Note: the PDK is modified. The flow below ran on IHP SG13G2 with a modified .lib file, in which the cells' delays, pin capacitances and power were randomly rescaled. The results are therefore not those of the original IHP SG13G2. The other PDK files (.lef, .gds, wire RC) are unchanged.

--- config.mk ---
export PLATFORM = ihp-sg13g2
export DESIGN_NAME = load_store_unit
export DESIGN_NICKNAME = d
export VERILOG_FILES = /design/src/rtl/load_store_unit_pkg.sv /design/src/rtl/lsu_lane_align.sv /design/src/rtl/load_store_unit.sv
export SDC_FILE = /design/constraint.sdc
export NUM_CORES = 1
export LEC_CHECK = 0
export BUFFER_PORTS_ARGS = -buffer_cell sg13g2_buf_1
export CAP_MARGIN = 10
export CORE_ASPECT_RATIO = 1.25
export CORE_MARGIN = 24
export CORE_UTILIZATION = 35
export CTS_CLUSTER_DIAMETER = 60
export DETAILED_ROUTE_END_ITERATION = 16
export LIB_FILES = /design/modified/sg13g2_stdcell_typ_1p20V_25C.lib
export SLEW_MARGIN = 0
export SYNTH_ARGS = -nofsm -noshare
export SYNTH_HDL_FRONTEND = slang
export SYNTH_SLANG_ARGS = --single-unit
--- constraint.sdc ---
create_clock -name clk -period 2.37 [get_ports clk]
set_clock_uncertainty 0.05 [all_clocks]
set_input_delay 0.237 -clock clk [delete_from_list [all_inputs] [get_ports clk]]
set_output_delay 0.237 -clock clk [all_outputs]
set_load 0.01 [all_outputs]
--- src/rtl/load_store_unit_pkg.sv ---
// Shared encodings for the RV32 load/store unit.
// Covers funct3 access sizes, fault codes, FSM states and the classification helpers.
package load_store_unit_pkg;

    localparam logic [6:0] OPC_LOAD  = 7'b0000011;
    localparam logic [6:0] OPC_STORE = 7'b0100011;

    localparam logic [2:0] F3_BYTE   = 3'b000;
    localparam logic [2:0] F3_HALF   = 3'b001;
    localparam logic [2:0] F3_WORD   = 3'b010;
    localparam logic [2:0] F3_BYTE_U = 3'b100;
    localparam logic [2:0] F3_HALF_U = 3'b101;

    localparam logic [1:0] FAULT_NONE     = 2'b00;
    localparam logic [1:0] FAULT_MISALIGN = 2'b01;
    localparam logic [1:0] FAULT_ILLEGAL  = 2'b10;
    localparam logic [1:0] FAULT_TIMEOUT  = 2'b11;

    typedef enum logic [1:0] {
        ST_IDLE,
        ST_REQ,
        ST_WAIT,
        ST_RESP
    } lsu_state_e;

    function automatic logic isIllegalOp(input logic isRead, input logic isWrite,
                                         input logic [2:0] f3);
        logic badLoad;
        logic badStore;
        badLoad  = isRead && (f3 == 3'b011 || f3 == 3'b110 || f3 == 3'b111);
        badStore = isWrite && f3[2];
        return (isRead == isWrite) || badLoad || badStore;
    endfunction

    // Bytes can never be misaligned; halfwords need an even address, words a multiple of 4.
    function automatic logic isMisaligned(input logic [2:0] f3, input logic [1:0] byteOff);
        return (f3[1:0] == 2'b01 && byteOff[0]) || (f3[1:0] == 2'b10 && byteOff != 2'b00);
    endfunction

endpackage

--- src/rtl/lsu_lane_align.sv ---
// Combinational byte-lane steering between the 32-bit data bus and sub-word accesses.
// Stores are replicated into every lane with a strobe; loads select a lane and extend it.
module lsu_lane_align
    import load_store_unit_pkg::*;
(
    input  logic [2:0]  i_funct3,
    input  logic [1:0]  i_byteOff,
    input  logic [31:0] i_storeData,
    input  logic [31:0] i_loadWord,
    output logic [31:0] o_wdata,
    output logic [3:0]  o_wstrb,
    output logic [31:0] o_loadData
);

    logic [15:0] w_shifted;

    assign w_shifted = 16'(i_loadWord >> {i_byteOff, 3'b000});

    always_comb begin
        o_wdata = i_storeData;
        o_wstrb = 4'b1111;
        case (i_funct3[1:0])
            2'b00: begin
                o_wdata = {4{i_storeData[7:0]}};
                o_wstrb = 4'b0001 << i_byteOff;
            end
            2'b01: begin
                o_wdata = {2{i_storeData[15:0]}};
                o_wstrb = i_byteOff[1] ? 4'b1100 : 4'b0011;
            end
            default: ;
        endcase
    end

    always_comb begin
        o_loadData = i_loadWord;
        case (i_funct3)
            F3_BYTE:   o_loadData = {{24{w_shifted[7]}}, w_shifted[7:0]};
            F3_HALF:   o_loadData = {{16{w_shifted[15]}}, w_shifted[15:0]};
            F3_BYTE_U: o_loadData = {24'b0, w_shifted[7:0]};
            F3_HALF_U: o_loadData = {16'b0, w_shifted[15:0]};
            default: ;
        endcase
    end

endmodule

--- src/rtl/load_store_unit.sv ---
// Memory-phase unit for RV32 loads/stores: classifies a request, runs the data-bus
// handshake with a timeout, and returns one response pulse per accepted request.
module load_store_unit
    import load_store_unit_pkg::*;
#(
    parameter int TIMEOUT_CYCLES = 16
) (
    input  logic        clk,
    input  logic        rst,
    input  logic        req_valid,
    output logic        req_ready,
    input  logic        mem_read,
    input  logic        mem_write,
    input  logic [2:0]  funct3,
    input  logic [31:0] addr,
    input  logic [31:0] store_data,
    input  logic [4:0]  rd,
    output logic        resp_valid,
    output logic        resp_we,
    output logic [4:0]  resp_rd,
    output logic [31:0] resp_data,
    output logic [1:0]  fault,
    output logic        dmem_req,
    output logic        dmem_we,
    output logic [31:0] dmem_addr,
    output logic [31:0] dmem_wdata,
    output logic [3:0]  dmem_wstrb,
    input  logic        dmem_gnt,
    input  logic        dmem_rvalid,
    input  logic [31:0] dmem_rdata
);

    localparam int CW = (TIMEOUT_CYCLES > 2) ? $clog2(TIMEOUT_CYCLES) : 1;
    localparam logic [CW-1:0] LAST_COUNT = CW'(TIMEOUT_CYCLES - 1);

    lsu_state_e     r_state;
    logic           r_isLoad;
    logic [2:0]     r_funct3;
    logic [1:0]     r_byteOff;
    logic [4:0]     r_rd;
    logic [CW-1:0]  r_count;

    logic           r_reqReady;
    logic           r_respValid;
    logic           r_respWe;
    logic [4:0]     r_respRd;
    logic [31:0]    r_respData;
    logic [1:0]     r_fault;
    logic           r_dmemReq;
    logic           r_dmemWe;
    logic [31:0]    r_dmemAddr;
    logic [31:0]    r_dmemWdata;
    logic [3:0]     r_dmemWstrb;

    logic [2:0]     w_alignFunct3;
    logic [1:0]     w_alignOff;
    logic [31:0]    w_wdata;
    logic [3:0]     w_wstrb;
    logic [31:0]    w_loadData;

    // The aligner sees the live request while idle and the latched access afterwards.
    assign w_alignFunct3 = (r_state == ST_IDLE) ? funct3 : r_funct3;
    assign w_alignOff    = (r_state == ST_IDLE) ? addr[1:0] : r_byteOff;

    lsu_lane_align u_align (
        .i_funct3    (w_alignFunct3),
        .i_byteOff   (w_alignOff),
        .i_storeData (store_data),
        .i_loadWord  (dmem_rdata),
        .o_wdata     (w_wdata),
        .o_wstrb     (w_wstrb),
        .o_loadData  (w_loadData)
    );

    always_ff @(posedge clk) begin
        if (rst) begin
            r_state     <= ST_IDLE;
            r_isLoad    <= 1'b0;
            r_funct3    <= 3'b000;
            r_byteOff   <= 2'b00;
            r_rd        <= 5'd0;
            r_count     <= '0;
            r_reqReady  <= 1'b1;
            r_respValid <= 1'b0;
            r_respWe    <= 1'b0;
            r_respRd    <= 5'd0;
            r_respData  <= 32'd0;
            r_fault     <= FAULT_NONE;
            r_dmemReq   <= 1'b0;
            r_dmemWe    <= 1'b0;
            r_dmemAddr  <= 32'd0;
            r_dmemWdata <= 32'd0;
            r_dmemWstrb <= 4'b0000;
        end else begin
            case (r_state)
                ST_IDLE: begin
                    if (req_valid) begin
                        r_isLoad   <= mem_read;
                        r_funct3   <= funct3;
                        r_byteOff  <= addr[1:0];
                        r_rd       <= rd;
                        r_reqReady <= 1'b0;
                        // Faulting requests respond directly and never touch the bus.
                        if (isIllegalOp(mem_read, mem_write, funct3) ||
                            isMisaligned(funct3, addr[1:0])) begin
                            r_state     <= ST_RESP;
                            r_respValid <= 1'b1;
                            r_respWe    <= 1'b0;
                            r_respRd    <= rd;
                            r_respData  <= 32'd0;
                            r_fault     <= isIllegalOp(mem_read, mem_write, funct3) ?
                                           FAULT_ILLEGAL : FAULT_MISALIGN;
                        end else begin
                            r_state     <= ST_REQ;
                            r_count     <= '0;
                            r_dmemReq   <= 1'b1;
                            r_dmemWe    <= mem_write;
                            r_dmemAddr  <= {addr[31:2], 2'b00};
                            r_dmemWdata <= mem_write ? w_wdata : 32'd0;
                            r_dmemWstrb <= mem_write ? w_wstrb : 4'b0000;
                        end
                    end
                end
                ST_REQ: begin
                    if (dmem_gnt) begin
                        r_dmemReq <= 1'b0;
                        r_count   <= '0;
                        if (r_isLoad) begin
                            r_state <= ST_WAIT;
                        end else begin
                            r_state     <= ST_RESP;
                            r_respValid <= 1'b1;
                            r_respWe    <= 1'b0;
                            r_respRd    <= r_rd;
                            r_respData  <= 32'd0;
                            r_fault     <= FAULT_NONE;
                        end
                    end else if (r_count == LAST_COUNT) begin
                        r_dmemReq   <= 1'b0;
                        r_state     <= ST_RESP;
                        r_respValid <= 1'b1;
                        r_respWe    <= 1'b0;
                        r_respRd    <= r_rd;
                        r_respData  <= 32'd0;
                        r_fault     <= FAULT_TIMEOUT;
                    end else begin
                        r_count <= r_count + 1'b1;
                    end
                end
                ST_WAIT: begin
                    if (dmem_rvalid) begin
                        r_state     <= ST_RESP;
                        r_respValid <= 1'b1;
                        r_respWe    <= 1'b1;
                        r_respRd    <= r_rd;
                        r_respData  <= w_loadData;
                        r_fault     <= FAULT_NONE;
                    end else if (r_count == LAST_COUNT) begin
                        r_state     <= ST_RESP;
                        r_respValid <= 1'b1;
                        r_respWe    <= 1'b0;
                        r_respRd    <= r_rd;
                        r_respData  <= 32'd0;
                        r_fault     <= FAULT_TIMEOUT;
                    end else begin
                        r_count <= r_count + 1'b1;
                    end
                end
                ST_RESP: begin
                    r_state     <= ST_IDLE;
                    r_reqReady  <= 1'b1;
                    r_respValid <= 1'b0;
                    r_respWe    <= 1'b0;
                    r_respRd    <= 5'd0;
                    r_respData  <= 32'd0;
                    r_fault     <= FAULT_NONE;
                end
                default: begin
                    r_state    <= ST_IDLE;
                    r_reqReady <= 1'b1;
                end
            endcase
        end
    end

    assign req_ready  = r_reqReady;
    assign resp_valid = r_respValid;
    assign resp_we    = r_respWe;
    assign resp_rd    = r_respRd;
    assign resp_data  = r_respData;
    assign fault      = r_fault;
    assign dmem_req   = r_dmemReq;
    assign dmem_we    = r_dmemWe;
    assign dmem_addr  = r_dmemAddr;
    assign dmem_wdata = r_dmemWdata;
    assign dmem_wstrb = r_dmemWstrb;

endmodule

--- ihp-sg13g2_excerpts/config.mk ---
# Some lines of ihp-sg13g2/config.mk
# The design's config.mk overrides what is set with ?=.
export DONT_USE_CELLS += \
sg13g2_lgcp_1 \
sg13g2_sighold \
sg13g2_slgcp_1 \
sg13g2_dfrbp_2
export CORE_MARGIN ?= 17.5
export PLACE_DENSITY ?= 0.65
export MIN_ROUTING_LAYER    ?= Metal2
export MAX_ROUTING_LAYER    ?= Metal5
--- ihp-sg13g2_excerpts/tech.lef ---
# Some lines of ihp-sg13g2/lef/sg13g2_tech.lef
LAYER Metal2
  TYPE ROUTING ;
  DIRECTION VERTICAL ;
  PITCH 0.48 ;
  WIDTH 0.20 ;
END Metal2
LAYER Metal3
  TYPE ROUTING ;
  DIRECTION HORIZONTAL ;
  PITCH 0.42 ;
  WIDTH 0.20 ;
END Metal3
LAYER Metal4
  TYPE ROUTING ;
  DIRECTION VERTICAL ;
  PITCH 0.48 ;
  WIDTH 0.20 ;
END Metal4
LAYER Metal5
  TYPE ROUTING ;
  DIRECTION HORIZONTAL ;
  PITCH 0.42 ;
  WIDTH 0.20 ;
END Metal5
# Some lines of ihp-sg13g2/lef/sg13g2_stdcell.lef
SITE CoreSite
  CLASS CORE ;
  SIZE 0.48 BY 3.78 ;
END CoreSite
--- ihp-sg13g2_excerpts/setRC.tcl ---
# Some lines of ihp-sg13g2/setRC.tcl
# Resistance in kohm and capacitance in pF, per um of wire. Final timing uses extracted values instead.
set_layer_rc -layer Metal2 -resistance 2.53519E-03 -capacitance 1.69121E-04
set_layer_rc -layer Metal3 -resistance 1.54329E-03 -capacitance 1.82832E-04
set_layer_rc -layer Metal4 -resistance 6.31424E-04 -capacitance 1.66454E-04
set_layer_rc -layer Metal5 -resistance 6.84051E-04 -capacitance 8.57431E-05
set_wire_rc -signal -resistance 2.07259E-03 -capacitance 1.73072E-04
set_wire_rc -clock -resistance 2.48603E-03 -capacitance 1.44812E-04
--- ihp-sg13g2_excerpts/modified/cells.lib ---
/* Modified .lib (not the original IHP SG13G2 values) */
/* An excerpt, not the whole library; the values are the modified ones that the flow read. It holds,
   for a selection of cell families, the type with the most instances after synthesis of the first
   run. It also covers part of the worst setup path after synthesis of the first run. Delay tables
   are given for some arcs of that path, cut to the rows and columns near its slews and loads. Where
   several tables fit an arc's edges, the slowest sets its delay; tables that set no delay on this
   path are left out. The other tables are samples, cut to their first index points. Everything else
   is left out. */
/* /design/modified/sg13g2_stdcell_typ_1p20V_25C.lib (modified) */
library (sg13g2_stdcell_typ_1p20V_25C) {
  delay_model : table_lookup;
  capacitive_load_unit (1,pf);
  leakage_power_unit : "1pW";
  time_unit : "1ns";
  voltage_unit : "1V";
  nom_voltage : 1.2;
  power_lut_template (POWER_7x7ds1) {
    variable_1 : input_transition_time;
    variable_2 : total_output_net_capacitance;
  }
  lu_table_template (TIMING_DELAY_7x7ds1) {
    variable_1 : input_net_transition;
    variable_2 : total_output_net_capacitance;
  }
  power_lut_template (passive_POWER_7x1ds1) {
    variable_1 : input_transition_time;
  }
  cell (sg13g2_a21oi_1) {
    area : 9.072;
    cell_leakage_power : 61.8176;
    pin (Y) {
      direction : "output";
      function : "!((A1*A2)+B1)";
      internal_power () {
        related_pin : "B1";
        rise_power (POWER_7x7ds1) {
          index_1 ("0.0186, 0.0966, 0.174");
          index_2 ("0.001, 0.0234");
          values ( \
            "0.0040568, 0.00486621", \
            "0.00394927, 0.00441602", \
            "0.00422784, 0.00427754" \
          );
        }
      }
    }
    pin (A1) {
      direction : "input";
      capacitance : 0.00403865;
      rise_capacitance : 0.00400113;
      fall_capacitance : 0.00407617;
    }
    pin (A2) {
      direction : "input";
      capacitance : 0.00408632;
      rise_capacitance : 0.0041484;
      fall_capacitance : 0.00402423;
    }
    pin (B1) {
      direction : "input";
      capacitance : 0.00385691;
      rise_capacitance : 0.00395139;
      fall_capacitance : 0.00376244;
    }
  }
  cell (sg13g2_a221oi_1) {
    area : 14.5152;
    pin (Y) {
      direction : "output";
      function : "!((A1*A2)+(B1*B2)+C1)";
      timing () {
        related_pin : "B2";
        timing_sense : negative_unate;
        timing_type : combinational;
        when : "(A1 * !A2 * B1 * !C1)";
        cell_rise (TIMING_DELAY_7x7ds1) {
          index_1 ("0.0186, 0.0966");
          index_2 ("0.001, 0.0234");
          values ( \
            "0.100896, 0.288486", \
            "0.128091, 0.317335" \
          );
        }
      }
    }
    pin (A1) {
      direction : "input";
      capacitance : 0.00397518;
      rise_capacitance : 0.00394128;
      fall_capacitance : 0.00400908;
    }
    pin (A2) {
      direction : "input";
      capacitance : 0.00402331;
      rise_capacitance : 0.00408802;
      fall_capacitance : 0.00395861;
    }
    pin (B1) {
      direction : "input";
      capacitance : 0.00391887;
      rise_capacitance : 0.00390772;
      fall_capacitance : 0.00393002;
    }
    pin (B2) {
      direction : "input";
      capacitance : 0.00404759;
      rise_capacitance : 0.00413423;
      fall_capacitance : 0.00396096;
    }
    pin (C1) {
      direction : "input";
      capacitance : 0.00382691;
      rise_capacitance : 0.00393072;
      fall_capacitance : 0.0037231;
    }
  }
  cell (sg13g2_and2_1) {
    area : 9.072;
    cell_leakage_power : 63.3006;
    pin (X) {
      direction : "output";
      function : "(A*B)";
      timing () {
        related_pin : "A";
        timing_sense : positive_unate;
        timing_type : combinational;
        cell_rise (TIMING_DELAY_7x7ds1) {
          index_1 ("0.0186, 0.0966");
          index_2 ("0.001, 0.0234");
          values ( \
            "0.0391155, 0.0796984", \
            "0.0581074, 0.0992645" \
          );
        }
      }
    }
    pin (A) {
      direction : "input";
      capacitance : 0.0029748;
      rise_capacitance : 0.00297691;
      fall_capacitance : 0.00297267;
    }
    pin (B) {
      direction : "input";
      capacitance : 0.00296726;
      rise_capacitance : 0.00302971;
      fall_capacitance : 0.00290481;
    }
  }
  cell (sg13g2_buf_1) {
    area : 7.2576;
    cell_leakage_power : 88.2536;
    pin (X) {
      direction : "output";
      function : "A";
    }
    pin (A) {
      direction : "input";
      capacitance : 0.0026708;
      rise_capacitance : 0.00270542;
      fall_capacitance : 0.00263618;
    }
  }
  cell (sg13g2_buf_4) {
    area : 14.5152;
    pin (X) {
      direction : "output";
      function : "A";
      timing () {
        related_pin : "A";
        timing_sense : positive_unate;
        timing_type : combinational;
        cell_rise (TIMING_DELAY_7x7ds1) {
          index_1 ("0.0186, 0.0966");
          index_2 ("0.001, 0.0936");
          values ( \
            "0.0389745, 0.0805596", \
            "0.0619091, 0.104145" \
          );
        }
      }
    }
    pin (A) {
      direction : "input";
      capacitance : 0.00436854;
      rise_capacitance : 0.00455386;
      fall_capacitance : 0.00418323;
    }
  }
  cell (sg13g2_dfrbpq_1) {
    area : 48.9888;
    cell_leakage_power : 255.258;
    pin (Q) {
      direction : "output";
      function : "IQ";
      timing () {
        related_pin : "CLK";
        timing_sense : non_unate;
        timing_type : rising_edge;
        cell_fall (TIMING_DELAY_7x7ds1) {
          index_1 ("0.0186, 0.0966");
          index_2 ("0.001, 0.0234");
          values ( \
            "0.154285, 0.209118", \
            "0.191894, 0.246853" \
          );
        }
      }
    }
    pin (CLK) {
      direction : "input";
      capacitance : 0.0026035;
      rise_capacitance : 0.00279119;
      fall_capacitance : 0.00238453;
      internal_power () {
        rise_power (passive_POWER_7x1ds1) {
          index_1 ("0.0186, 0.0966, 0.174");
          values ( \
            "0.0146922, 0.0141785, 0.0142136" \
          );
        }
      }
    }
    pin (D) {
      direction : "input";
      capacitance : 0.00133444;
      rise_capacitance : 0.00132496;
      fall_capacitance : 0.00134394;
    }
    pin (RESET_B) {
      direction : "input";
      capacitance : 0.00478146;
      rise_capacitance : 0.00479079;
      fall_capacitance : 0.00477368;
    }
    ff (IQ,IQN) {
      clear : "RESET_B'";
      clocked_on : "CLK";
      next_state : "D";
    }
  }
  cell (sg13g2_inv_1) {
    area : 5.4432;
    cell_leakage_power : 28.3514;
    pin (Y) {
      direction : "output";
      function : "!(A)";
      timing () {
        related_pin : "A";
        timing_sense : negative_unate;
        timing_type : combinational;
        cell_rise (TIMING_DELAY_7x7ds1) {
          index_1 ("0.0186, 0.0966");
          index_2 ("0.001, 0.0234");
          values ( \
            "0.0207703, 0.0857459", \
            "0.0402317, 0.128653" \
          );
        }
      }
    }
    pin (A) {
      direction : "input";
      capacitance : 0.00367034;
      rise_capacitance : 0.00373658;
      fall_capacitance : 0.00360411;
    }
  }
  cell (sg13g2_mux2_1) {
    area : 18.144;
    cell_leakage_power : 204.461;
    pin (X) {
      direction : "output";
      function : "(!S*A0)+(S*A1)";
      timing () {
        related_pin : "S";
        timing_sense : positive_unate;
        timing_type : combinational;
        when : "(!A0 * A1)";
        cell_rise (TIMING_DELAY_7x7ds1) {
          index_1 ("0.0186, 0.0966");
          index_2 ("0.001, 0.0234");
          values ( \
            "0.0857252, 0.159161", \
            "0.120219, 0.194281" \
          );
        }
      }
    }
    pin (A0) {
      direction : "input";
      capacitance : 0.00283616;
      rise_capacitance : 0.00287947;
      fall_capacitance : 0.00279284;
    }
    pin (A1) {
      direction : "input";
      capacitance : 0.0029423;
      rise_capacitance : 0.00298544;
      fall_capacitance : 0.00289917;
    }
    pin (S) {
      direction : "input";
      capacitance : 0.00515132;
      rise_capacitance : 0.00519852;
      fall_capacitance : 0.00510411;
    }
  }
  cell (sg13g2_nand2_1) {
    area : 7.2576;
    cell_leakage_power : 43.8726;
    pin (Y) {
      direction : "output";
      function : "!(A*B)";
      internal_power () {
        related_pin : "B";
        rise_power (POWER_7x7ds1) {
          index_1 ("0.0186, 0.0966, 0.174");
          index_2 ("0.001, 0.0234, 0.039");
          values ( \
            "0.00326086, 0.00350749, 0.00346623", \
            "0.00300584, 0.00327993, 0.00328862", \
            "0.00320032, 0.00317684, 0.00323887" \
          );
        }
      }
    }
    pin (A) {
      direction : "input";
      capacitance : 0.00392486;
      rise_capacitance : 0.00398159;
      fall_capacitance : 0.00386814;
    }
    pin (B) {
      direction : "input";
      capacitance : 0.00405024;
      rise_capacitance : 0.0042106;
      fall_capacitance : 0.00388987;
    }
  }
  cell (sg13g2_nand3_1) {
    area : 9.072;
    pin (Y) {
      direction : "output";
      function : "!(A*B*C)";
      timing () {
        related_pin : "A";
        timing_sense : negative_unate;
        timing_type : combinational;
        cell_fall (TIMING_DELAY_7x7ds1) {
          index_1 ("0.0186, 0.0966");
          index_2 ("0.001, 0.0234");
          values ( \
            "0.0347044, 0.142392", \
            "0.0548423, 0.171494" \
          );
        }
      }
    }
    pin (A) {
      direction : "input";
      capacitance : 0.00391649;
      rise_capacitance : 0.00396541;
      fall_capacitance : 0.00386757;
    }
    pin (B) {
      direction : "input";
      capacitance : 0.00409291;
      rise_capacitance : 0.00423628;
      fall_capacitance : 0.00394954;
    }
    pin (C) {
      direction : "input";
      capacitance : 0.00405167;
      rise_capacitance : 0.00421634;
      fall_capacitance : 0.003887;
    }
  }
  cell (sg13g2_nor2_1) {
    area : 7.2576;
    cell_leakage_power : 63.0219;
    pin (Y) {
      direction : "output";
      function : "!(A+B)";
    }
    pin (A) {
      direction : "input";
      capacitance : 0.00340556;
      rise_capacitance : 0.00337364;
      fall_capacitance : 0.00343748;
    }
    pin (B) {
      direction : "input";
      capacitance : 0.00326935;
      rise_capacitance : 0.0033519;
      fall_capacitance : 0.00318678;
    }
  }
  cell (sg13g2_nor2_2) {
    area : 10.8864;
    pin (Y) {
      direction : "output";
      function : "!(A+B)";
      timing () {
        related_pin : "A";
        timing_sense : negative_unate;
        timing_type : combinational;
        cell_rise (TIMING_DELAY_7x7ds1) {
          index_1 ("0.0186, 0.0966");
          index_2 ("0.001, 0.0234");
          values ( \
            "0.029546, 0.0796523", \
            "0.0470461, 0.102674" \
          );
        }
      }
    }
    pin (A) {
      direction : "input";
      capacitance : 0.00649972;
      rise_capacitance : 0.00644851;
      fall_capacitance : 0.00655092;
    }
    pin (B) {
      direction : "input";
      capacitance : 0.00627684;
      rise_capacitance : 0.00644125;
      fall_capacitance : 0.00611241;
    }
  }
  cell (sg13g2_o21ai_1) {
    area : 9.072;
    cell_leakage_power : 110.177;
    pin (Y) {
      direction : "output";
      function : "!((A1+A2)*B1)";
      timing () {
        related_pin : "A1";
        timing_sense : negative_unate;
        timing_type : combinational;
        cell_rise (TIMING_DELAY_7x7ds1) {
          index_1 ("0.0186, 0.0966");
          index_2 ("0.001, 0.0234");
          values ( \
            "0.0401049, 0.134176", \
            "0.057209, 0.153619" \
          );
        }
      }
    }
    pin (A1) {
      direction : "input";
      capacitance : 0.00367499;
      rise_capacitance : 0.00377596;
      fall_capacitance : 0.00357402;
    }
    pin (A2) {
      direction : "input";
      capacitance : 0.00364125;
      rise_capacitance : 0.00384502;
      fall_capacitance : 0.00343749;
    }
    pin (B1) {
      direction : "input";
      capacitance : 0.0034985;
      rise_capacitance : 0.00359659;
      fall_capacitance : 0.00340041;
    }
  }
  cell (sg13g2_or2_1) {
    area : 9.072;
    cell_leakage_power : 45.958;
    pin (X) {
      direction : "output";
      function : "(A+B)";
    }
    pin (A) {
      direction : "input";
      capacitance : 0.00241938;
      rise_capacitance : 0.00241011;
      fall_capacitance : 0.00242863;
    }
    pin (B) {
      direction : "input";
      capacitance : 0.00225118;
      rise_capacitance : 0.00230198;
      fall_capacitance : 0.00220036;
    }
  }
  cell (sg13g2_or3_1) {
    area : 12.7008;
    pin (X) {
      direction : "output";
      function : "(A+B+C)";
      timing () {
        related_pin : "B";
        timing_sense : positive_unate;
        timing_type : combinational;
        cell_rise (TIMING_DELAY_7x7ds1) {
          index_1 ("0.0186, 0.0966, 0.174");
          index_2 ("0.001, 0.0234");
          values ( \
            "0.063179, 0.131226", \
            "0.102862, 0.171545", \
            "0.129057, 0.199045" \
          );
        }
      }
    }
    pin (A) {
      direction : "input";
      capacitance : 0.00254235;
      rise_capacitance : 0.00255271;
      fall_capacitance : 0.00253199;
    }
    pin (B) {
      direction : "input";
      capacitance : 0.00247708;
      rise_capacitance : 0.00251309;
      fall_capacitance : 0.00244106;
    }
    pin (C) {
      direction : "input";
      capacitance : 0.00235502;
      rise_capacitance : 0.0024494;
      fall_capacitance : 0.00226064;
    }
  }
  cell (sg13g2_tiehi) {
    area : 7.2576;
    cell_leakage_power : 30.775;
    pin (L_HI) {
      direction : "output";
      function : "1";
    }
  }
  cell (sg13g2_xnor2_1) {
    area : 14.5152;
    cell_leakage_power : 89.5928;
    pin (Y) {
      direction : "output";
      function : "!(A^B)";
      timing () {
        related_pin : "A";
        timing_sense : non_unate;
        timing_type : combinational;
        cell_rise (TIMING_DELAY_7x7ds1) {
          index_1 ("0.0186, 0.0966, 0.174");
          index_2 ("0.001, 0.0234, 0.039");
          values ( \
            "0.0565719, 0.193872, 0.287401", \
            "0.0852153, 0.227326, 0.321234", \
            "0.103009, 0.256222, 0.350941" \
          );
        }
      }
    }
    pin (A) {
      direction : "input";
      capacitance : 0.00584666;
      rise_capacitance : 0.00588118;
      fall_capacitance : 0.00581214;
    }
    pin (B) {
      direction : "input";
      capacitance : 0.00529184;
      rise_capacitance : 0.00531399;
      fall_capacitance : 0.00526969;
    }
  }
}
The following results are with the modified .lib, not the original.
-- Word-level counts from Yosys, hierarchy flattened
Index checks and enable logic that the tools add are counted.
- register bits after elaboration: 127
- bits of input ports: 111
- output and inout port bits: 112
- logic and storage cells: 128
- $add $sub $neg: 1
- equality and inequality tests: 20
- shift-type cells: 2
- mux-type cells: 64
- bitwise logic cells: 1
- reduce and logical (&&, ||, !) cells: 23
- operators with widths (kind ; count):
    32-bit case mux with 4 select lines ; 2
    32-bit two-way mux ; 7
    32-bit case mux with 2 select lines ; 1
    32-bit by 5-bit right shift with 16-bit output ; 1
    5-bit two-way mux ; 6
    4-bit two-way mux ; 7
    2-bit two-way mux ; 13
    5-bit case mux with 4 select lines ; 1
    1-bit two-way mux ; 18
    2-bit case mux with 4 select lines ; 2
    3-bit equality test (second input constant) ; 4
    4-bit case mux with 3 select lines ; 1
    1-bit case mux with 4 select lines ; 2
    4-bit case mux with 2 select lines ; 1
    4-bit AND reduction ; 2
    2-bit by 1-bit equality test with 1-bit output (second input constant) ; 3
    2-bit equality test (second input constant) ; 3
    1-bit logical OR ; 6
    2-bit != test (second input constant) ; 3
    3-bit != test (second input constant) ; 2
    3-bit AND reduction ; 2
    2-bit nonzero test ; 3
    4-bit by 1-bit adder with 4-bit output (second input constant) ; 1
    4-bit equality test (second input constant) ; 1
    other kinds (13) ; 19

-- Longest topological paths before layout
Gate-level depths: netlist of the first run.
- depth after elaboration: 10
- depth in mapped cells: 11
- depth with buffers taken out: 6

-- Modules after synthesis
A second synthesis of the first run with hierarchy kept.
- cell total of the unflattened synthesis: 819
- area total of the unflattened synthesis: 13101.0 um^2
- by module, submodules not included (module ; times used ; cells an instance ; area each (um^2) ; sequential area each (um^2)):
    load_store_unit ; 1 ; 650 ; 11127.5 ; 6221.6
    lsu_lane_align ; 1 ; 169 ; 1973.5 ; 0.0

-- Least setup slack after synthesis of the first run
OpenSTA, ideal clock, no wires.
- kind: reg-to-reg
- start point: register r_state[1]
- end point: register r_respData[21] (netlist: resp_data[21])
- setup time: 0.121 ns
- arrival time: 1.078 ns
- required time: 2.199 ns
- path slack: 1.121 ns
- cell stages (with the launch flop): 11
- path buffers: 4
- clock period less this slack: 1.249 ns
- cells stage by stage: dfrbpq_1 buf_8 nor2_2 mux2_1 buf_4 mux4_1 a221oi_1 or3_1 buf_4 buf_8 nand3_1
- cells in the longest elaborated chain, start to end: 6
- elaborated cells on any way between the ends: 18
- those cells by class: 9 x eq/ne; 1 x shift; 5 x mux; 3 x reduce/logical
- ends and longest elaborated chain (element ; line ; RTL):
    start: declaration ; load_store_unit.sv:36 ; lsu_state_e r_state;
    start signal: assignment ; load_store_unit.sv:77 ; r_state <= ST_IDLE;
    start signal: assignment ; load_store_unit.sv:106 ; r_state <= ST_RESP;
    start signal: assignment ; load_store_unit.sv:114 ; r_state <= ST_REQ;
    2-bit logical NOT ; load_store_unit.sv:62, load_store_unit.sv:63, load_store_unit.sv:95 ;
    2-bit two-way mux or 3-bit two-way mux (tied branches) ; load_store_unit.sv:63, load_store_unit.sv:62 ;
    32-bit by 5-bit right shift with 16-bit output (tied with other cells) ; lsu_lane_align.sv:17 ; assign w_shifted = 16'(i_loadWord >> {i_byteOff, 3'b000});
    32-bit case mux with 4 select lines ; lsu_lane_align.sv:37 ; case (i_funct3)
    32-bit two-way mux ; load_store_unit.sv:151 ; if (dmem_rvalid) begin
    32-bit case mux with 4 select lines ; load_store_unit.sv:95 ; case (r_state)
    end signal: assignment ; load_store_unit.sv:156 ; r_respData <= w_loadData;
    end: declaration ; load_store_unit.sv:47 ; logic [31:0] r_respData;
Parallel ways exist; a longest one is shown, timed or not.
A chain may end at the register's enable or synchronous reset.

-- Final worst setup path of the first run
- start point: register r_state[1]
- end point: register r_respData[31] (netlist: resp_data[31])
The elaborated chain is that of the path after synthesis.

-- Cells and area after synthesis of the first run, for the excerpt's cell types
- instances and area (cell type ; count ; area of all instances (um^2)):
    nand2_1 ; 166 ; 1204.8
    dfrbpq_1 ; 127 ; 6221.6
    a21oi_1 ; 103 ; 934.4
    nand3_1 ; 79 ; 716.7
    buf_1 ; 54 ; 391.9
    o21ai_1 ; 38 ; 344.7
    inv_1 ; 37 ; 201.4
    mux2_1 ; 32 ; 580.6
    nor2_1 ; 20 ; 145.2
    a221oi_1 ; 12 ; 174.2
    and2_1 ; 6 ; 54.4
    or2_1 ; 3 ; 27.2
    buf_4 ; 2 ; 29.0
    or3_1 ; 2 ; 25.4
    nor2_2 ; 2 ; 21.8
    xnor2_1 ; 1 ; 14.5
    tiehi ; 1 ; 7.3
    types not in the excerpt (14) ; 89 ; 1022.2
    all cells ; 774 ; 12117.2

-- Slew, load and delay along the worst setup path after synthesis of the first run
OpenSTA, ideal clock, no wires.
- kind: reg-to-reg
- launch clock arrival: 0.0000 ns
- arc by arc (cell type ; pins ; edge in and out ; input transition (ns) ; fanout ; output load (pF) ; cell delay (ns)):
    dfrbpq_1 ; CLK -> Q ; rise -> fall ; 0.0000 ; 1 ; 0.0099 ; 0.1672
    buf_8 ; A -> X ; fall -> fall ; 0.0401 ; 6 ; 0.0207 ; 0.0441
    nor2_2 ; A -> Y ; fall -> rise ; 0.0132 ; 4 ; 0.0183 ; 0.0668
    mux2_1 ; S -> X ; rise -> rise ; 0.0730 ; 1 ; 0.0046 ; 0.1215
    buf_4 ; A -> X ; rise -> rise ; 0.0391 ; 7 ; 0.0390 ; 0.0621
    mux4_1 ; S0 -> X ; rise -> fall ; 0.0307 ; 2 ; 0.0078 ; 0.2392
    a221oi_1 ; B2 -> Y ; fall -> rise ; 0.0565 ; 1 ; 0.0025 ; 0.1268
    or3_1 ; B -> X ; rise -> rise ; 0.0967 ; 1 ; 0.0046 ; 0.1138
    buf_4 ; A -> X ; rise -> rise ; 0.0334 ; 7 ; 0.0343 ; 0.0584
    buf_8 ; A -> X ; rise -> rise ; 0.0282 ; 10 ; 0.0396 ; 0.0416
    nand3_1 ; A -> Y ; rise -> fall ; 0.0184 ; 1 ; 0.0013 ; 0.0363
- arrival time: 1.0779 ns
- required time: 2.1986 ns
- path slack: 1.1208 ns

The following results are with the modified .lib, not the original.
==> impl_metrics.py, run 1 <==
metrics = {
    "status": {
        "status": "finished, violations left",
        "violations": "max-fanout violations",
    },
    "finish": {
        "final_nets": 1287,
        "fin_util_pct": 47.5,
        "area_growth_pct": 33.0,
        "final_cell_area_um2": 16100,
        "drive_gt1_share_pct": 4.68,
        "fillCellCount": 2110,
        "insertedDiodeCount": 0,
    },
    "floorplanning": {
        "io_pins": 223,
        "dieHeight_um": 256,
        "rows": 54,
        "core_um2": 33900,
        "start_util_pct": 35.7,
        "die_w_um": 214,
        "nWellTaps": 0,
        "dieArea_um2": 54900,
    },
    "timing": {
        "slew_viol_final": 0,
        "rsz0062_at_grt": "false",
        "fin_crit_sh_pct": 72.4,
        "fmax_ghz": 0.583,
        "relSlewSlack_pct": 86.2,
        "period_needed_ns": 1.72,
        "hold_violations": 0,
        "tns_ns": 0,
        "finalSetupViolCount": 0,
        "worst_slew_pin_slew_ns": 0.346,
        "drv_fanout": 1,
    },
    "worst_setup_path": {
        "critPathMaxStageDelay_ns": 0.31,
        "cp-end-kind": "register",
        "worst-path-buf-inv": 2,
        "path_delay_family": "multiplexers",
        "cp_common_cell": "buf_1",
        "cp_data_arrival_time_ns": 1.74,
        "critPathKind": "reg2reg",
        "required_ns": 2.40,
        "worstPathCellList": "nor2_2 -> mux2_1 -> mux4_1 -> a221oi_1 -> or3_1 -> buf_1 -> buf_1 -> nand3_1",
        "path_max_fanout": 8,
        "start_kind": "register",
        "crit_path_top_delay_cell": "mux4_1",
    },
    "yosys": {
        "yosys.area.top_type": "dfrbpq_1",
        "ys_ff_latch": 127,
        "syn_inst": 774,
        "synth_common_cells": "166 x nand2_1, 127 x dfrbpq_1, 103 x a21oi_1",
        "synthFlopType": "dfrbpq_1",
        "syn_area_um2": 12100,
        "syn_avg_cell_area_um2": 15.7,
        "ys_types": 31,
        "ys_top_cells_by_area": "dfrbpq_1 51%, nand2_1 9.9%, a21oi_1 7.7%",
        "ys_warn_count": 1,
        "synth.most_common_cell": "nand2_1",
        "synthXorXnorAreaFrac_pct": 0.120,
        "synthMuxAreaShare_pct": 5.42,
        "synth_compound_area_share_pct": 16.3,
        "synth_comb_area_leader": "simple AND/OR/NAND/NOR gates",
        "synth_top_cell_area_share_pct": 51.3,
        "synth.yosys.seq_area_share_pct": 51.3,
        "synthSimpleGateAreaFrac_pct": 20.5,
    },
    "route": {
        "post_drt_wl_per_cell_um": 27.4,
        "routed_via_density": 5.47,
        "drt_pass1_iterations": 4,
        "routedLengthmetal2_mm": 17.1,
        "drt_iter0_drc": 406,
        "drtAntennaViolNets": 0,
        "num_vias": 6431,
        "routed_wl_mm": 32.2,
        "metal3WireLength_mm": 14.3,
        "drcViolationCount": 0,
        "wl_metal4_um": 806,
    },
    "global_routing": {
        "antenna_found_initial": 0,
        "grt-ovfl-total": 0,
        "grt_max_degree": 17,
        "grt_pass1_wl_mm": 47.8,
        "grt_pass1_vias": 6664,
        "grt_util_all_layers_pct": 7.81,
    },
    "clocking": {
        "clk_latency_ns": 0.20,
        "clk_path_buf_depth": 3,
        "cts_tree": "done",
        "post_cts_resize_count": 0,
        "clockRootBuffer": "buf_8",
        "clk_pin_slew_ns": 0.01,
        "clock_sinks": 127,
        "post-cts-setup-buffers": 0,
        "cts_buffers": 49,
        "cts_max_level": 5,
        "cts_hold_buf": 0,
    },
    "power_and_ir_drop": {
        "power.density_nw_per_um2": 525,
        "vdd_drop_max_mv": 7.20,
        "power_w": 0.00845,
        "total_leakage_power_nw": 647,
    },
    "placement": {
        "dp_hpwl_mm": 26.0,
        "place_area_um2": 14600,
        "io_buffers": 220,
        "place.gp.congestion": 0.551,
    },
    "hold_path": {
        "min_path_type": "in2reg",
    },
    "run": {
        "drv_cap": 0,
    },
}
## cell families (layout without fill, tap and decap cells)
group | count (synthesis) | in the layout
simple gates | 307 | 307
xor+xnor | 1 | 1
buf+inv | 105 | 379
compound gates | 198 | 198
flops | 127 | 127
other cells | 2 | 129
mux | 34 | 34
## worst register-to-register path, stage by stage (launching register included)
cell	delay (ns)
dfrbpq_1	0.26
nor2_2	0.10
mux2_1	0.28
mux4_1	0.31
a221oi_1	0.14
or3_1	0.16
buf_1	0.11
buf_1	0.11
nand3_1	0.07
## registers in the layout (all words and copies together), names as in the netlist
name,cells
r_state,2
dmem_wdata,32
dmem_req,1
resp_we,1
r_count,4
r_funct3,3
dmem_wstrb,4
dmem_we,1
fault,2
resp_rd,5
req_ready,1
resp_valid,1
resp_data,32
dmem_addr,30
r_rd,5
r_isLoad,1
r_byteOff,2
## cell usage in the layout (no fill, tap or decap), types with 30 or more instances in the layout
| cell type | synthesis | routed |
|---|---|---|
| mux2_1 | 32 | 32 |
| inv_1 | 37 | 37 |
| tiehi | 1 | 127 |
| a22oi_1 | 30 | 30 |
| nand2_1 | 166 | 166 |
| a21oi_1 | 103 | 103 |
| dfrbpq_1 | 127 | 127 |
| o21ai_1 | 38 | 38 |
| buf_8 | 2 | 33 |
| buf_1 | 54 | 290 |
| nand3_1 | 79 | 79 |
## metrics by stage
| stage | std cells | setup slack [ns] | hold WS (ns) |
|---|---|---|---|
| floorplan | 901 | 1.12 | 0.219 |
| global placement | 1125 | 0.714 | 0.204 |
| detailed placement | 1125 | 0.658 | 0.208 |
| CTS | 1175 | 0.661 | 0.104 |
| global route | 1175 | 0.542 | 0.0997 |
| finish | 1175 | 0.654 | 0.123 |
## final timing paths
kind / from / endpoint / slack, ns / cells after the start
worst max register to register: r_state[1] / resp_data[31] / 0.65 / 8
worst max-delay path: r_state[1] / resp_data[31] / 0.65 / 8
worst min-delay path: addr[6] / dmem_addr[6] / 0.12 / 3
worst min register to register: resp_data[12] / resp_data[12] / 0.21 / 2
## final cells by class
| class | count | area [µm²] | area share (%) |
|---|---|---|---|
| clock buffer | 50 | 1510 | 9.38 |
| multi-input combinational | 540 | 5120 | 31.8 |
| timing repair buffer | 292 | 2120 | 13.2 |
| sequential | 127 | 6220 | 38.6 |
| inverter | 37 | 201 | 1.25 |
| tie | 129 | 936 | 5.81 |
## per-layer routing
metal | up-vias | GRT usage, % | part of all wire [%]
Metal1 | 3428 | - | -
Metal2 | 2893 | 19.7 | 53
Metal3 | 110 | 12.1 | 44
Metal4 | 0 | 0.200 | 2.5
Metal5 | - | 0 | 0
## where the power goes
group | switching (W) | internal, W | total [W]
Clock | 0.000860 | 0.00271 | 0.00358
Sequential | 0.0000357 | 0.00402 | 0.00406
Combinational | 0.000442 | 0.000379 | 0.000821
No activity file was read; power rests on OpenSTA's default activity.
==> inputs of run 2 (changes only) <==
==> constraint.sdc (replaced) <==
create_clock -name clk -period 1.75 [get_ports clk]
set_clock_uncertainty 0.05 [all_clocks]
set_input_delay 0.175 -clock clk [delete_from_list [all_inputs] [get_ports clk]]
set_output_delay 0.175 -clock clk [all_outputs]
set_load 0.01 [all_outputs]
The following results are with the modified .lib, not the original.
==> run 2 against run 1 <==
Net effect:
- the run still ends with max-fanout violations unresolved
- non-clock buffer count grew 10
- maximum frequency grew 9.0%
- sequential share of layout area shrank 0.18 points
- critical path depth shrank 1
- register-to-register slack lost 0.48 ns
- hold slack lost 0.063 ns
- cell count grew 0.85%
- critical path type unchanged
- critical endpoint unchanged
- largest cell class unchanged
- largest power group unchanged
==> impl_metrics.py, run 2 (synthesized netlist as in run 1, its figures left out) <==
metrics = {
    "clocking": {
        "clk_path_buf_depth": 3,
        "cts_hold_buf": 0,
        "post-cts-setup-buffers": 0,
        "cts_buffers": 49,
        "post_cts_resize_count": 0,
        "clockRootBuffer": "buf_8",
        "clk_pin_slew_ns": 0.01,
        "clk_latency_ns": 0.20,
        "cts_max_level": 5,
        "cts_tree": "done",
        "clock_sinks": 127,
    },
    "status": {
        "violations": "max-fanout violations",
        "status": "finished, violations left",
    },
    "finish": {
        "drive_gt1_share_pct": 4.73,
        "insertedDiodeCount": 0,
        "fin_util_pct": 47.8,
        "layout_commonest_cell": "buf_1",
        "area_growth_pct": 33.6,
        "final_cell_mix": "299 x buf_1, 166 x nand2_1, 127 x dfrbpq_1, 127 x tiehi, 103 x a21oi_1",
        "final_nets": 1297,
    },
    "route": {
        "drtAntennaViolNets": 0,
        "drcViolationCount": 0,
        "route.top_layer_used": "Metal5",
        "post_drt_wl_per_cell_um": 27.3,
        "routed_via_density": 5.45,
        "metal3WireLength_mm": 14.2,
        "drt_iter0_drc": 336,
        "num_vias": 6460,
        "wl_metal4_um": 738,
        "routed_wl_mm": 32.3,
        "routedLengthmetal2_mm": 17.4,
        "drt_pass1_iterations": 4,
    },
    "floorplanning": {
        "io_pins": 223,
        "core_um2": 33900,
        "dieArea_um2": 54900,
        "die_w_um": 214,
        "nWellTaps": 0,
        "start_util_pct": 35.7,
        "rows": 54,
        "dieHeight_um": 256,
    },
    "hold_path": {
        "holdCritStartpoint": "addr[16]",
        "min_path_type": "in2reg",
        "worstHoldEndpoint": "dmem_addr[16]",
        "whs_path_depth": 3,
    },
    "worst_setup_path": {
        "cp-end-kind": "register",
        "critPathKind": "reg2reg",
        "required_ns": 1.77,
        "worstRegToRegCells": 7,
        "cp_data_arrival_time_ns": 1.60,
        "rr_endpoint": "resp_data[31]",
        "r2r_slack_ns": 0.18,
        "r2r_start": "r_state[1]",
        "start_kind": "register",
        "path_max_fanout": 8,
    },
    "global_routing": {
        "grt_pass1_vias": 6827,
        "grt_max_degree": 17,
        "grt_util_all_layers_pct": 7.87,
        "antenna_found_initial": 0,
        "grt-ovfl-total": 0,
        "grt_pass1_wl_mm": 48.3,
    },
    "timing": {
        "rsz0062_at_grt": "false",
        "fin_crit_sh_pct": 89.9,
        "slew_viol_final": 0,
        "relSlewSlack_pct": 88.2,
        "hold_violations": 0,
        "tns_ns": 0,
        "drv_fanout": 1,
        "worst_slew_pin_slew_ns": 0.296,
        "fmax_ghz": 0.635,
        "period_needed_ns": 1.57,
        "finalSetupViolCount": 0,
    },
    "power_and_ir_drop": {
        "vdd_drop_max_mv": 7.97,
        "power.density_nw_per_um2": 708,
        "total_leakage_power_nw": 643,
    },
    "placement": {
        "place.gp.congestion": 0.558,
        "dp_hpwl_mm": 26.7,
        "io_buffers": 220,
    },
    "run": {
        "drv_cap": 0,
    },
}
run 2: cell count changes in the layout (fill, tap and decap cells not counted):
cell   previous run  this run
buf_1           290       299
buf_2             3         4
run 2: worst max path at each step:
stage                     from            end  slack, ns
global route        r_state[1]  resp_data[31]       0.07
CTS                 r_state[1]  resp_data[18]       0.19
detailed placement  r_state[1]  resp_data[18]       0.19
global placement    r_state[1]  resp_data[30]       0.23
finish              r_state[1]  resp_data[31]       0.18
floorplan           r_state[1]  resp_data[21]       0.50
run 2: where the power goes:
group | total (W) | internal (W) | switching, W
clock | 0.00485 | 0.00368 | 0.00117
sequential | 0.00550 | 0.00545 | 0.0000516
combinational | 0.00112 | 0.000523 | 0.000598
total | 0.0115 | 0.00965 | 0.00182
run 2: per-stage QoR:
stage	instance area, µm²	instances	total power [W]	hold WS [ns]	setup WS [ns]
floorplan	13000	901	0.00632	0.219	0.501
global placement	14700	1135	0.00663	0.207	0.227
detailed placement	14700	1135	0.00664	0.214	0.186
CTS	16200	1185	0.0115	0.0454	0.191
global route	16200	1185	0.0118	0.0413	0.0731
finish	16200	1185	0.0115	0.0595	0.176
run 2: critical path, cell delays in order, from the launching register on:
cell      delay [ns]
dfrbpq_1        0.26
nor2_2          0.06
mux2_1          0.28
mux4_1          0.32
a221oi_1        0.13
or3_1           0.17
buf_1           0.10
nand3_1         0.08
run 2: layout make-up:
cell class | count | area, µm²
multi-input combinational | 540 | 5120
sequential | 127 | 6220
timing repair buffer | 302 | 2200
tie | 129 | 936
inverter | 37 | 201
clock buffer | 50 | 1510
fill | 2130 | 17700
run 2: metal layers:
layer	GRT usage (%)	up-vias
Metal1	-	3446
Metal2	20.2	2912
Metal3	12.1	100
Metal4	0.0881	2
Metal5	0	-
==> inputs of run 3 (changes only) <==
--- a/config.mk
+++ b/config.mk
@@ -7,12 +7,15 @@
 export LEC_CHECK = 0
 export BUFFER_PORTS_ARGS = -buffer_cell sg13g2_buf_1
 export CAP_MARGIN = 10
+export CELL_PAD_IN_SITES_DETAIL_PLACEMENT = 2
+export CELL_PAD_IN_SITES_GLOBAL_PLACEMENT = 2
 export CORE_ASPECT_RATIO = 1.25
 export CORE_MARGIN = 24
-export CORE_UTILIZATION = 35
+export CORE_UTILIZATION = 33
 export CTS_CLUSTER_DIAMETER = 60
 export DETAILED_ROUTE_END_ITERATION = 16
 export LIB_FILES = /design/modified/sg13g2_stdcell_typ_1p20V_25C.lib
+export PLACE_DENSITY_LB_ADDON = 0.1
 export SLEW_MARGIN = 0
 export SYNTH_ARGS = -nofsm -noshare
 export SYNTH_HDL_FRONTEND = slang
The following results are with the modified .lib, not the original.
==> run 3 against run 2 <==
Net effect:
- hold slack got worse by 0.0042 ns
- largest power group unchanged
- worst setup slack better by 0.021 ns
- power rose by 0.52%
- register-to-register slack gained 0.02 ns
- clock-buffer cell count is the same
- global-route usage up 0.47 points
- sequential cell count is the same
- cell area grew 0.30%
- die area up 4.8%
- largest cell class unchanged
- the flow still finishes with violations (max-fanout violations)
==> impl_metrics.py, run 3 (synthesized netlist as in run 1, its figures left out) <==
metrics = {
    "status": {
        "status": "finished, violations left",
        "violations": "max-fanout violations",
    },
    "clocking": {
        "cts_hold_buf": 0,
        "post_cts_resize_count": 0,
        "clk_pin_slew_ns": 0.01,
        "clock_sinks": 127,
        "cts_buffers": 49,
        "clockRootBuffer": "buf_8",
        "cts_max_level": 5,
        "post-cts-setup-buffers": 0,
        "cts_tree": "done",
        "clk_latency_ns": 0.20,
        "clk_path_buf_depth": 3,
    },
    "finish": {
        "final_nets": 1299,
        "register_area_um2": 6220,
        "insertedDiodeCount": 0,
        "area_growth_pct": 34.0,
        "layout_commonest_cell": "buf_1",
        "fillCellCount": 2509,
        "final_cell_mix": "296 x buf_1, 166 x nand2_1, 127 x dfrbpq_1, 127 x tiehi, 103 x a21oi_1",
        "multi_input_area_um2": 5120,
        "drive_gt1_share_pct": 5.14,
        "final_cells": 1187,
    },
    "floorplanning": {
        "die_w_um": 219,
        "rows": 56,
        "dieArea_um2": 57500,
        "start_util_pct": 33.4,
        "core_um2": 36300,
        "dieHeight_um": 262,
        "nWellTaps": 0,
        "io_pins": 223,
    },
    "worst_setup_path": {
        "worstRegToRegCells": 8,
        "cp-end-kind": "register",
        "worst-path-buf-inv": 2,
        "path_max_fanout": 8,
        "cp_common_cell": "mux2_1",
        "cp_data_arrival_time_ns": 1.58,
        "worstPathCellList": "nor2_2 -> mux2_1 -> buf_1 -> mux2_1 -> a221oi_1 -> or3_1 -> buf_2 -> nand3_1",
        "critPathMaxStageDelay_ns": 0.24,
        "path_delay_family": "simple AND/OR/NAND/NOR gates",
        "required_ns": 1.78,
        "start_kind": "register",
        "crit_path_top_delay_cell": "or3_1",
        "path_depth": 8,
        "critPathKind": "reg2reg",
    },
    "global_routing": {
        "antenna_found_initial": 0,
        "grt_util_all_layers_pct": 8.34,
        "grt_max_degree": 17,
        "grt-ovfl-total": 0,
        "grt_pass1_vias": 7258,
        "grt_pass1_wl_mm": 54.0,
    },
    "route": {
        "drt_pass1_iterations": 4,
        "num_vias": 6392,
        "drt_iter0_drc": 306,
        "drcViolationCount": 0,
        "post_drt_wl_per_cell_um": 30.3,
        "drtAntennaViolNets": 0,
        "routed_wl_mm": 36.0,
        "routed_via_density": 5.39,
    },
    "hold_path": {
        "min_path_type": "in2reg",
        "whs_path_depth": 3,
    },
    "timing": {
        "finalSetupViolCount": 0,
        "slew_viol_final": 0,
        "worst_slew_pin_slew_ns": 0.302,
        "fmax_ghz": 0.644,
        "period_needed_ns": 1.55,
        "fin_crit_sh_pct": 88.7,
        "hold_violations": 0,
        "drv_fanout": 1,
        "relSlewSlack_pct": 87.9,
        "rsz0062_at_grt": "false",
        "tns_ns": 0,
    },
    "power_and_ir_drop": {
        "total_leakage_power_nw": 708,
        "vdd_drop_max_mv": 9.71,
        "power.density_nw_per_um2": 710,
    },
    "run": {
        "drv_cap": 0,
    },
    "placement": {
        "dp_hpwl_mm": 29.6,
        "placed_cells": 1137,
        "io_buffers": 220,
        "place.gp.congestion": 0.579,
    },
}
## run 3: cell types whose count changed in the layout (fill, tap and decap cells not counted), sizes merged
| cell | previous run | this run |
|---|---|---|
| buf | 352 | 354 |
## run 3: report_power, final
group | internal (W) | total, W | switching (W)
Sequential | 0.00545 | 0.00549 | 0.0000481
Combinational | 0.000528 | 0.00116 | 0.000629
Clock | 0.00368 | 0.00488 | 0.00120
## run 3: cell type report
class                      count  share of cell area [%]
timing repair buffer         304                    13.8
tie                          129                    5.76
inverter                      37                    1.24
multi-input combinational    540                    31.5
clock buffer                  50                    9.31
sequential                   127                    38.3
## run 3: path summary, 6_finish.rpt
check	from	end	slack, ns
worst min register to register	resp_data[12]	resp_data[12]	0.21
worst min-delay path	addr[29]	dmem_addr[29]	0.06
worst max-delay path	r_state[0]	resp_data[26]	0.20
worst max register to register	r_state[0]	resp_data[26]	0.20
## run 3: worst min-delay path: stages
cell and delay, ns:
buf_1 0.03, nand2_1 0.02, a21oi_1 0.04
## run 3: stage by stage
step | setup slack (ns) | power (W) | utilization, % | area, µm² | hold WS (ns)
after global placement | 0.248 | 0.00666 | 40.6 | 14700 | 0.203
after floorplan | 0.501 | 0.00632 | - | 13000 | 0.219
after global routing | 0.0697 | 0.0119 | 44.8 | 16200 | 0.0194
after CTS | 0.180 | 0.0116 | 44.8 | 16200 | 0.0381
after detailed placement | 0.205 | 0.00667 | 40.6 | 14700 | 0.210
final | 0.197 | 0.0115 | 44.8 | 16200 | 0.0553
## run 3: routing by layer
metal / part of all wire [%] / routed length (µm) / track usage, %
Metal5: 0 / 0 / 0
Metal4: 0.82 / 295 / 0
Metal3: 46 / 16700 / 13.8
Metal2: 53 / 19000 / 20.3
